--- src/rtl/lc3b_types.sv ---
// lc3b_types: shared cache-line widths and flattened-bus slice helpers.
package lc3b_types;
    localparam int LINE_ADDR_WIDTH = 12;
    localparam int LINE_DATA_WIDTH = 128;
    localparam int LINE_SEL_WIDTH = 16;
    localparam int DEFAULT_CNT_WIDTH = 16;
    function automatic int slice_lsb(input int idx, input int width);
        return idx * width;
    endfunction
endpackage

--- src/rtl/wb_rr_interconnect_rr_pick.sv ---
// rr_pick: combinational round-robin picker, first requester after last wins.
module rr_pick #(
    parameter int N = 2,
    parameter int IW = $clog2(N)
) (
    input  logic [N-1:0]  req,
    input  logic [IW-1:0] last,
    output logic [IW-1:0] winner,
    output logic          valid
);
    always_comb begin
        winner = '0;
        valid = |req;
        // descending offset so the nearest index after last is assigned last and wins
        for (int k = N; k >= 1; k--) begin
            if (req[(int'(last) + k) % N]) winner = IW'((int'(last) + k) % N);
        end
    end
endmodule

--- src/rtl/wb_rr_interconnect.sv ---
// wb_rr_interconnect: round-robin arbitration of NUM_MASTERS wishbone masters onto one L2 port,
// grant held until ack/retry/abort, with saturating per-master grant counters.
module wb_rr_interconnect
    import lc3b_types::*;
#(
    parameter int NUM_MASTERS = 2,
    parameter int ADDR_WIDTH = LINE_ADDR_WIDTH,
    parameter int DATA_WIDTH = LINE_DATA_WIDTH,
    parameter int SEL_WIDTH = LINE_SEL_WIDTH,
    parameter int CNT_WIDTH = DEFAULT_CNT_WIDTH
) (
    input  logic                              clk,
    input  logic                              rst,
    input  logic [NUM_MASTERS-1:0]            m_cyc,
    input  logic [NUM_MASTERS-1:0]            m_stb,
    input  logic [NUM_MASTERS-1:0]            m_we,
    input  logic [NUM_MASTERS*ADDR_WIDTH-1:0] m_adr,
    input  logic [NUM_MASTERS*SEL_WIDTH-1:0]  m_sel,
    input  logic [NUM_MASTERS*DATA_WIDTH-1:0] m_dat_m,
    output logic [NUM_MASTERS-1:0]            m_ack,
    output logic [NUM_MASTERS-1:0]            m_rty,
    output logic [DATA_WIDTH-1:0]             m_dat_s,
    output logic                              s_cyc,
    output logic                              s_stb,
    output logic                              s_we,
    output logic [ADDR_WIDTH-1:0]             s_adr,
    output logic [SEL_WIDTH-1:0]              s_sel,
    output logic [DATA_WIDTH-1:0]             s_dat_m,
    input  logic                              s_ack,
    input  logic                              s_rty,
    input  logic [DATA_WIDTH-1:0]             s_dat_s,
    input  logic [NUM_MASTERS-1:0]            grant_clear,
    output logic [NUM_MASTERS*CNT_WIDTH-1:0]  grant_cnt,
    output logic [$clog2(NUM_MASTERS)-1:0]    grant_id,
    output logic                              busy
);
    localparam int IW = $clog2(NUM_MASTERS);
    typedef enum logic {IDLE, BUSY} state_t;
    state_t state, state_nxt;
    logic [IW-1:0] last, winner;
    logic [NUM_MASTERS-1:0] req;
    logic valid, grant, done;
    logic [CNT_WIDTH-1:0] cnt [NUM_MASTERS];
    assign req = m_cyc | m_stb;
    assign busy = state == BUSY;
    assign grant = state == IDLE && valid;
    // a granted master dropping its request is an abort and releases the bus
    assign done = busy && (s_ack || s_rty || !req[grant_id]);
    assign m_dat_s = s_dat_s;
    rr_pick #(.N(NUM_MASTERS)) u_pick (
        .req(req),
        .last(last),
        .winner(winner),
        .valid(valid)
    );
    always_comb begin
        state_nxt = grant ? BUSY : done ? IDLE : state;
        s_cyc = busy && m_cyc[grant_id];
        s_stb = busy && m_stb[grant_id];
        s_we = busy && m_we[grant_id];
        s_adr = busy ? m_adr[slice_lsb(int'(grant_id), ADDR_WIDTH) +: ADDR_WIDTH] : '0;
        s_sel = busy ? m_sel[slice_lsb(int'(grant_id), SEL_WIDTH) +: SEL_WIDTH] : '0;
        s_dat_m = busy ? m_dat_m[slice_lsb(int'(grant_id), DATA_WIDTH) +: DATA_WIDTH] : '0;
        m_ack = busy ? NUM_MASTERS'(s_ack) << grant_id : '0;
        m_rty = busy ? NUM_MASTERS'(s_rty) << grant_id : '0;
    end
    always_ff @(posedge clk) begin
        if (rst) begin
            state <= IDLE;
            last <= IW'(NUM_MASTERS - 1);
            grant_id <= '0;
        end else begin
            state <= state_nxt;
            if (grant) grant_id <= winner;
            if (done) last <= grant_id;
        end
    end
    for (genvar g = 0; g < NUM_MASTERS; g++) begin : g_cnt
        always_ff @(posedge clk) begin
            if (rst || grant_clear[g]) cnt[g] <= '0;
            else if (grant && winner == IW'(g) && cnt[g] != '1) cnt[g] <= cnt[g] + 1'b1;
        end
        assign grant_cnt[g*CNT_WIDTH +: CNT_WIDTH] = cnt[g];
    end
endmodule

--- config.mk ---
export PLATFORM = asap7
export DESIGN_NAME = wb_rr_interconnect
export DESIGN_NICKNAME = d
export VERILOG_FILES = /design/src/rtl/lc3b_types.sv /design/src/rtl/wb_rr_interconnect_rr_pick.sv /design/src/rtl/wb_rr_interconnect.sv
export SDC_FILE = /design/constraint.sdc
export NUM_CORES = 1
export LEC_CHECK = 0
export BUFFER_PORTS_ARGS = -buffer_cell BUFx4_ASAP7_75t_R
export CAP_MARGIN = 20
export CORE_AREA = 1.2 1.2 25.3 25.5
export CORNER = TC
export DETAILED_ROUTE_END_ITERATION = 7
export DIE_AREA = 0 0 26.5 26.7
export PLACE_DENSITY = 0.51
export SYNTH_ARGS = -nofsm -noshare
export SYNTH_HDL_FRONTEND = slang
export SYNTH_SLANG_ARGS = --single-unit
--- constraint.sdc ---
# times in ps, capacitances in fF
create_clock -name clk -period 405 [get_ports clk]
set_input_delay 40.5 -clock clk [delete_from_list [all_inputs] [get_ports clk]]
set_output_delay 40.5 -clock clk [all_outputs]
set_load 2 [all_outputs]
# [Word level (Yosys, flattened, before mapping)]
# Memory sizes are Yosys's and may differ from the RTL's.
# Cells that the tools add are included.
[totals] reg_bits=3 mem_bits_rw=32 inputBits=452 out_inout_bits=325 word_cells=77 memories=1
[op_classes] n_addsub=4 n_mul=1 n_lt_le_gt_ge=3 eq_ne=2 n_shift=5 muxes=35 n_bitwise=7 n_reduce_logical=16
[mem_list] memory="cnt" depth=2 width=16 rd=2 rd_clocked_by_memory_dff=0 write_ports=2 line_no="wb_rr_interconnect.sv:43" text="logic [CNT_WIDTH-1:0] cnt [NUM_MASTERS];"
[op_table] cell="256-bit by 9-bit variable part select with 128-bit output" n=1
[op_table] cell="128-bit two-way mux" n=1
[op_table] cell="16-bit two-way mux" n=3
[op_table] cell="16-bit by 1-bit adder with 16-bit output (second input constant)" n=2
[op_table] cell="16-bit != test (second input constant)" n=2
[op_table] cell="32-bit by 6-bit variable part select with 16-bit output" n=1
[op_table] cell="1-bit two-way mux" n=28
[op_table] cell="24-bit by 6-bit variable part select with 12-bit output" n=1
[op_table] cell="12-bit two-way mux" n=1
[op_table] cell="1-bit logical AND" n=9
[op_table] cell="2-bit by 3-bit less-than comparator with 1-bit output (second input constant)" n=2
[op_table] cell="1-bit logical OR" n=4
[op_table] cell="2-bit two-way mux" n=2
[op_table] cell="1-bit by 1-bit << shifter with 2-bit output" n=2
[op_table] cell="1-bit by 2-bit multiplier with 3-bit output (second input constant)" n=1
[op_table] cell="1-bit adder (second input constant)" n=2
[op_table] cell="1-bit AND (first input constant)" n=2
[op_table] cell="1-bit by 2-bit less-than comparator with 1-bit output (second input constant)" n=1
[op_table] cell="1-bit NOT" n=2
[op_table] cell="1-bit bitwise OR" n=2
[op_table] cell="2-bit bitwise OR" n=1
[op_table] cell="2-bit nonzero test" n=1
[op_table] cell="2-bit OR reduction" n=1
[op_table] cell="1-bit logical NOT" n=1

# [Logic depth before layout (Yosys ltp)]
# Gate-level depths: netlist of the first run.
[logic_depth] word_depth=14 ltp_mapped=7 mapped_depth_nobuf=5

# [Hierarchy]
# A second synthesis of the first run with hierarchy kept.
[unflattened] hier_cells=881 hier_area_um2=81.823
[modules_own_cells] module="wb_rr_interconnect" n_inst=1 cells_per_inst=878 area_each_um2=81.561 seq_area_each_um2=10.206
[modules_own_cells] module="rr_pick" n_inst=1 cells_per_inst=3 area_each_um2=0.262 seq_area_each_um2=0.000

# [Least setup slack after synthesis of the first run]
# Ideal clock, no wire load.
[synth_path] path_type="reg2reg" from="memory cnt[1][11] (netlist bit)" to="memory cnt[1][15] (netlist bit)" setup_ps=21.4 arrival_ps=252.4 required_ps=383.6 path_slack_ps=131.2 path_stages_with_launch=6 path_buffers=0 synth_period_minus_slack_ps=273.8 cell_sequence="DFFHQNx1 OR5x1 OR4x1 OR3x1 OR3x1 AOI211x1"
[synth_rtl] item="start: declaration" line_no="wb_rr_interconnect.sv:43"

# [Final worst setup path of the first run]
[layout_path] from="register grant_id" to="output port s_dat_m[84]"
[layout_between] elab_chain_cells=2
[layout_lines] item="start: declaration" line_no="wb_rr_interconnect.sv:34" text="output logic [$clog2(NUM_MASTERS)-1:0] grant_id,"
[layout_lines] item="start signal: assignment" line_no="wb_rr_interconnect.sv:74" text="if (grant) grant_id <= winner;"
[layout_lines] item="256-bit by 9-bit variable part select with 128-bit output" line_no="wb_rr_interconnect.sv:63" text="s_dat_m = busy ? m_dat_m[slice_lsb(int'(grant_id), DATA_WIDTH) +: DATA_WIDTH] : '0;"
[layout_lines] item="128-bit two-way mux" line_no="wb_rr_interconnect.sv:63"
[layout_lines] item="end: declaration" line_no="wb_rr_interconnect.sv:28" text="output logic [DATA_WIDTH-1:0] s_dat_m,"
# No other way between the ends.

==> results.yml, run 1 <==
outcome:
  status: "finished clean"
timing:
  tightest_slew_ps: 219
  drv_slew: 0
  fin_worst_skew_ps: 3.33
  relSlewSlack: 0.314
  grt_setup_unrepaired: "false"
  period_minus_slack_ps: 398
  setup_viol: 0
  fin_crit_sh: 0.982
  fin_hold_ws_ps: 9.72
  hold_viol_final: 0
  fmax_mhz: 2510
  timing.setup.tns_ps: 0
setup_path:
  crit_family: "flip-flops"
  crit_fanout: 80
  cpMostUsedCell: "AND2x2"
  crit_chain: "BUFx6f -> AND2x2 -> AO21x1 -> AND2x2 -> BUFx4"
  critical_path_class: "flip-flop to primary output"
  crit_path_end_kind: "primary output"
  critPathLaunchType: "flip-flop"
  cp.arrival_ps: 357
  cp.required_ps: 365
  cp_num_buf_inv: 2
  slowest_stage: "DFFHQNx3"
  cp_slowest_stage_delay_ps: 80
placed_design:
  gp_congestion: 0.581
  hpwlAfterDp_um: 3480
  dp_cells: 1391
  io_buffers: 520
global_routing:
  gr-usage-m4: 0.0555
  grt_pass1_vias: 8526
  gr-usage-all-layers: 0.0631
  busiest_layer: "M2"
  grt_pass1_wl_um: 5470
  grt_max_degree: 81
  grt_use_m2: 0.110
  grtUsagem3: 0.101
  grt-ovfl-total: 0
die:
  initial_core_util: 0.142
  dieArea_um2: 708
  die_w_um: 26.5
  rows: 89
  core_area_um2: 577
  die_y_um: 26.7
  pin_count: 777
cells_and_area:
  area_growth_pct: 57.6
  post-route-util: 0.223
  fin_nets: 1672
  n_antenna_cell: 0
  drive_gt1_frac: 0.745
  fin_cells: 1399
synthesis:
  synth.area.top_cells: "AND2x2, AO21x1, BUFx2"
  syn_nets: 1323
  syn-cell-area_um2: 81.7
  avgSynthCellArea_um2: 0.0938
  ys_ff_latch: 35
  synth.distinct_cells: 23
  seq_area_frac_synth: 0.125
  synthDominantCellAreaShare: 0.353
  syn_inst: 871
  yosysTopAreaCell: "AND2x2"
  ys_warn_count: 1
clock_tree:
  cts_tree: "done"
  htree_levels: 2
  cts_buffer_depth: 2
  post-cts-setup-buffers: 0
  clock_sinks: 35
  clk_pin_slew_ps: 16
  postCtsHoldBufs: 0
  clk_latency_ps: 49
  cts-root-buf: "BUFx8"
  cts_resized: 0
  cts_inserted_buffers: 5
detailed_routing:
  wl_um: 3980
  dr.first_iter.drc_count: 202
  avgViaCountPerCell: 6.17
  drc: 0
  vias: 8628
  firstDrtPassIters: 4
  avgRoutedWirePerCell_um: 2.84
  ant_nets: 0
pwr:
  p_leak_uw: 0.141
  power_density_nw_per_um2: 4330
  ir_drop_mv: 1.71
  total_power_uw: 558
min_path:
  hp-class: "input port to flip-flop"
flow_run:
  maxCapViolations: 0
## per-stage QoR
| stage | area, µm² | worst slack [ps] |
|---|---|---|
| floorplan | 81.7 | 131 |
| global placement | 128 | 99.1 |
| detailed placement | 128 | 93.4 |
| CTS | 129 | 40.1 |
| global route | 129 | 4.59 |
| finish | 129 | 7.30 |
## worst paths after layout
| path | slack [ps] | cells past startpoint | end | startpoint |
|---|---|---|---|---|
| max | 7 | 5 | s_dat_m[84] | grant_id$_SDFFE_PP0P_ |
| min | 10 | 2 | cnt[1][15]$_SDFFCE_PN0P_ | grant_clear[1] |
| max reg2reg | 104 | 5 | cnt[0][0]$_SDFFCE_PN0P_ | cnt[0][5]$_SDFFCE_PN0P_ |
| min reg2reg | 63 | 1 | cnt[0][15]$_SDFFCE_PN0P_ | cnt[0][15]$_SDFFCE_PN0P_ |
## cells by family (layout without fill, tap and decap cells)
| family | Yosys count | count (layout) | share of synthesized area |
|---|---|---|---|
| buffers and inverters | 226 | 576 | 0.190 |
| and+or+nand+nor | 392 | 392 | 0.424 |
| xor gates and xnor gates | 10 | 10 | 0.0198 |
| AOI/OAI and AO/OA | 208 | 208 | 0.240 |
| DFF | 35 | 35 | 0.125 |
## flip-flops by register name, indices dropped and copies added (netlist names)
signal / cells
busy: 1
last: 1
grant_id: 1
cnt: 32
## cell type report
class,count,area (µm²)
Multi-Input combinational cell,610,56.0
Sequential cell,35,10.2
Timing Repair Buffer,531,54.4
Tap cell,178,5.19
Fill cell,2550,449
Clock buffer,7,1.20
Clock inverter,1,0.0729
Inverter,37,1.69
## where the power goes
group	total, µW	switching (µW)	internal [µW]
sequential	107	2.38	104
combinational	355	125	229
clock	96.0	38.2	57.8
## cell usage after synthesis
cell	n
INVx1	37
XNOR2x1	1
OR3x1	17
OR5x1	4
OR4x1	6
NOR2x1	6
OA211x2	15
BUFx2	186
AND5x1	1
AND2x2	330
DFFHQNx1	35
AND4x1	1
AO21x1	164
AND3x1	9
NAND2x1	2
OR2x2	14
OAI21x1	23
BUFx6f	2
AOI211x1	3
AOI21x1	3
XNOR2x2	9
NOR3x1	2
BUFx3	1
## cell usage in the layout (no fill, tap or decap), types with 14 or more instances in the layout
cell type  netlist  final
AND2x2         330    330
AO21x1         164    164
BUFx4            0    520
DFFHQNx1        35     34
INVx1           37     35
OA211x2         15     15
OAI21x1         23     23
OR2x2           14     14
OR3x1           17     17
## layer usage
| layer | up-vias | wire length [µm] |
|---|---|---|
| M1 | 3366 | - |
| M7 | - | 0 |
| M4 | 397 | 754 |
| M2 | 4026 | 1200 |
| M6 | 6 | 104 |
| M3 | 731 | 1400 |
| M5 | 102 | 519 |
(Power assumes the default switching activity.)
==> run 2: changes to the inputs <==
- CORE_AREA: 1.2 1.2 25.3 25.5 -> 1 1 25.8 26
- DIE_AREA: 0 0 26.5 26.7 -> 0 0 26.8 27
- PLACE_DENSITY: 0.51 -> 0.5
==> run 2 against run 1 <==
Non-clock buffer count up 4. Routed wire length up 3.8%. Cell count up 0.71%. Via count up 0.72%. Critical path depth unchanged. Die area up 2.3%. Setup slack worse by 2.9 ps.
==> results.yml, run 2 (synthesis gave the netlist of run 1 again) <==
clock_tree:
  cts-root-buf: "BUFx8"
  clk_latency_ps: 48
  clk_pin_slew_ps: 16
  post-cts-setup-buffers: 0
  clock_sinks: 35
  postCtsHoldBufs: 0
  cts_inserted_buffers: 5
  htree_levels: 2
  cts_resized: 0
  cts_tree: "done"
  cts_buffer_depth: 2
min_path:
  hp-class: "input port to flip-flop"
cells_and_area:
  n_antenna_cell: 0
  post-route-util: 0.211
  area_growth_pct: 58.9
  largest_reg_flops: 32
  fin_nets: 1676
  drive_gt1_frac: 0.746
  final_area_um2: 130
  largest_register: "cnt"
  final_common_cell: "BUFx4"
  layout_common_cells: "BUFx4, AND2x2, AO21x1"
detailed_routing:
  firstDrtPassIters: 3
  wl_m3_um: 1510
  avgRoutedWirePerCell_um: 2.93
  m4_length_um: 610
  avgViaCountPerCell: 6.17
  ant_nets: 0
  drt-m2-wl_um: 1420
  drc: 0
  wl_um: 4130
  dr.first_iter.drc_count: 108
  vias: 8690
timing:
  timing.setup.tns_ps: 0
  grt_setup_unrepaired: "false"
  setup_viol: 0
  drv_slew: 0
  hold_viol_final: 0
  tightest_slew_ps: 224
  fin_crit_sh: 0.989
  period_minus_slack_ps: 401
  fin_worst_skew_ps: 2.26
  fmax_mhz: 2500
  relSlewSlack: 0.300
global_routing:
  grt_max_degree: 81
  gr-usage-all-layers: 0.0649
  grt_pass1_wl_um: 5710
  grt-ovfl-total: 0
  grt_pass1_vias: 8613
die:
  dieArea_um2: 724
  core_area_um2: 614
  pin_count: 777
  die_w_um: 26.8
  rows: 92
  initial_core_util: 0.133
  die_y_um: 27
setup_path:
  critPathLaunchType: "flip-flop"
  cp.arrival_ps: 360
  crit_path_end_kind: "primary output"
  cp.required_ps: 365
  crit_fanout: 70
  critical_path_class: "flip-flop to primary output"
placed_design:
  hpwlAfterDp_um: 3540
  gp_congestion: 0.576
  placedInstanceArea_um2: 128
  io_buffers: 520
pwr:
  ir_drop_mv: 1.71
  p_leak_uw: 0.143
  power_density_nw_per_um2: 4480
  total_power_uw: 582
outcome:
  status: "finished clean"
flow_run:
  maxCapViolations: 0
==> run 2: area by class of cell <==
| class | instances | area [µm²] |
|---|---|---|
| Sequential cell | 35 | 10.2 |
| Clock buffer | 8 | 1.55 |
| Tap cell | 184 | 5.37 |
| Inverter | 37 | 1.69 |
| Timing Repair Buffer | 535 | 54.9 |
| Multi-Input combinational cell | 610 | 56.1 |
| Fill cell | 2679 | 485 |
==> run 2: path summary, 6_finish.rpt <==
path                            startpoint                       end  slack [ps]  cells past startpoint
setup / recovery     grant_id$_SDFFE_PP0P_               s_dat_m[84]           4                      5
hold / removal              grant_clear[0]  cnt[0][15]$_SDFFCE_PN0P_          11                      2
setup reg to reg   cnt[0][5]$_SDFFCE_PN0P_   cnt[0][0]$_SDFFCE_PN0P_          99                      5
hold reg to reg   cnt[0][15]$_SDFFCE_PN0P_  cnt[0][15]$_SDFFCE_PN0P_          64                      1
==> run 2: power by group <==
group	total (µW)	internal [µW]	switching [µW]	leakage, µW
combinational	360	231	129	0.133
sequential	107	104	2.60	0.00778
clock	114	75.7	38.6	0.00218
total	582	411	170	0.143
==> run 2: worst max-delay path, cell delays in order, from the launching register on <==
cell and delay, ps:
DFFHQNx3 83, BUFx6f 33, AND2x2 60, AO21x1 23
AND2x2 19, BUFx4 27
==> run 2: per-layer routing <==
metal,GRT usage,part of all wire,vias up
M7,0,0.00024,-
M6,0.0163,0.025,12
M5,0.0387,0.12,120
M4,0.0461,0.15,418
M3,0.103,0.37,680
M2,0.127,0.34,4087
M1,-,-,3373
==> run 2: per-stage QoR <==
stage	hold slack, ps	cells	setup WS, ps
floorplan	37.0	871	131
global placement	61.6	1401	86.2
detailed placement	62.1	1401	82.0
CTS	10.1	1409	27.2
global route	10.9	1409	2.70
finish	10.8	1409	4.38
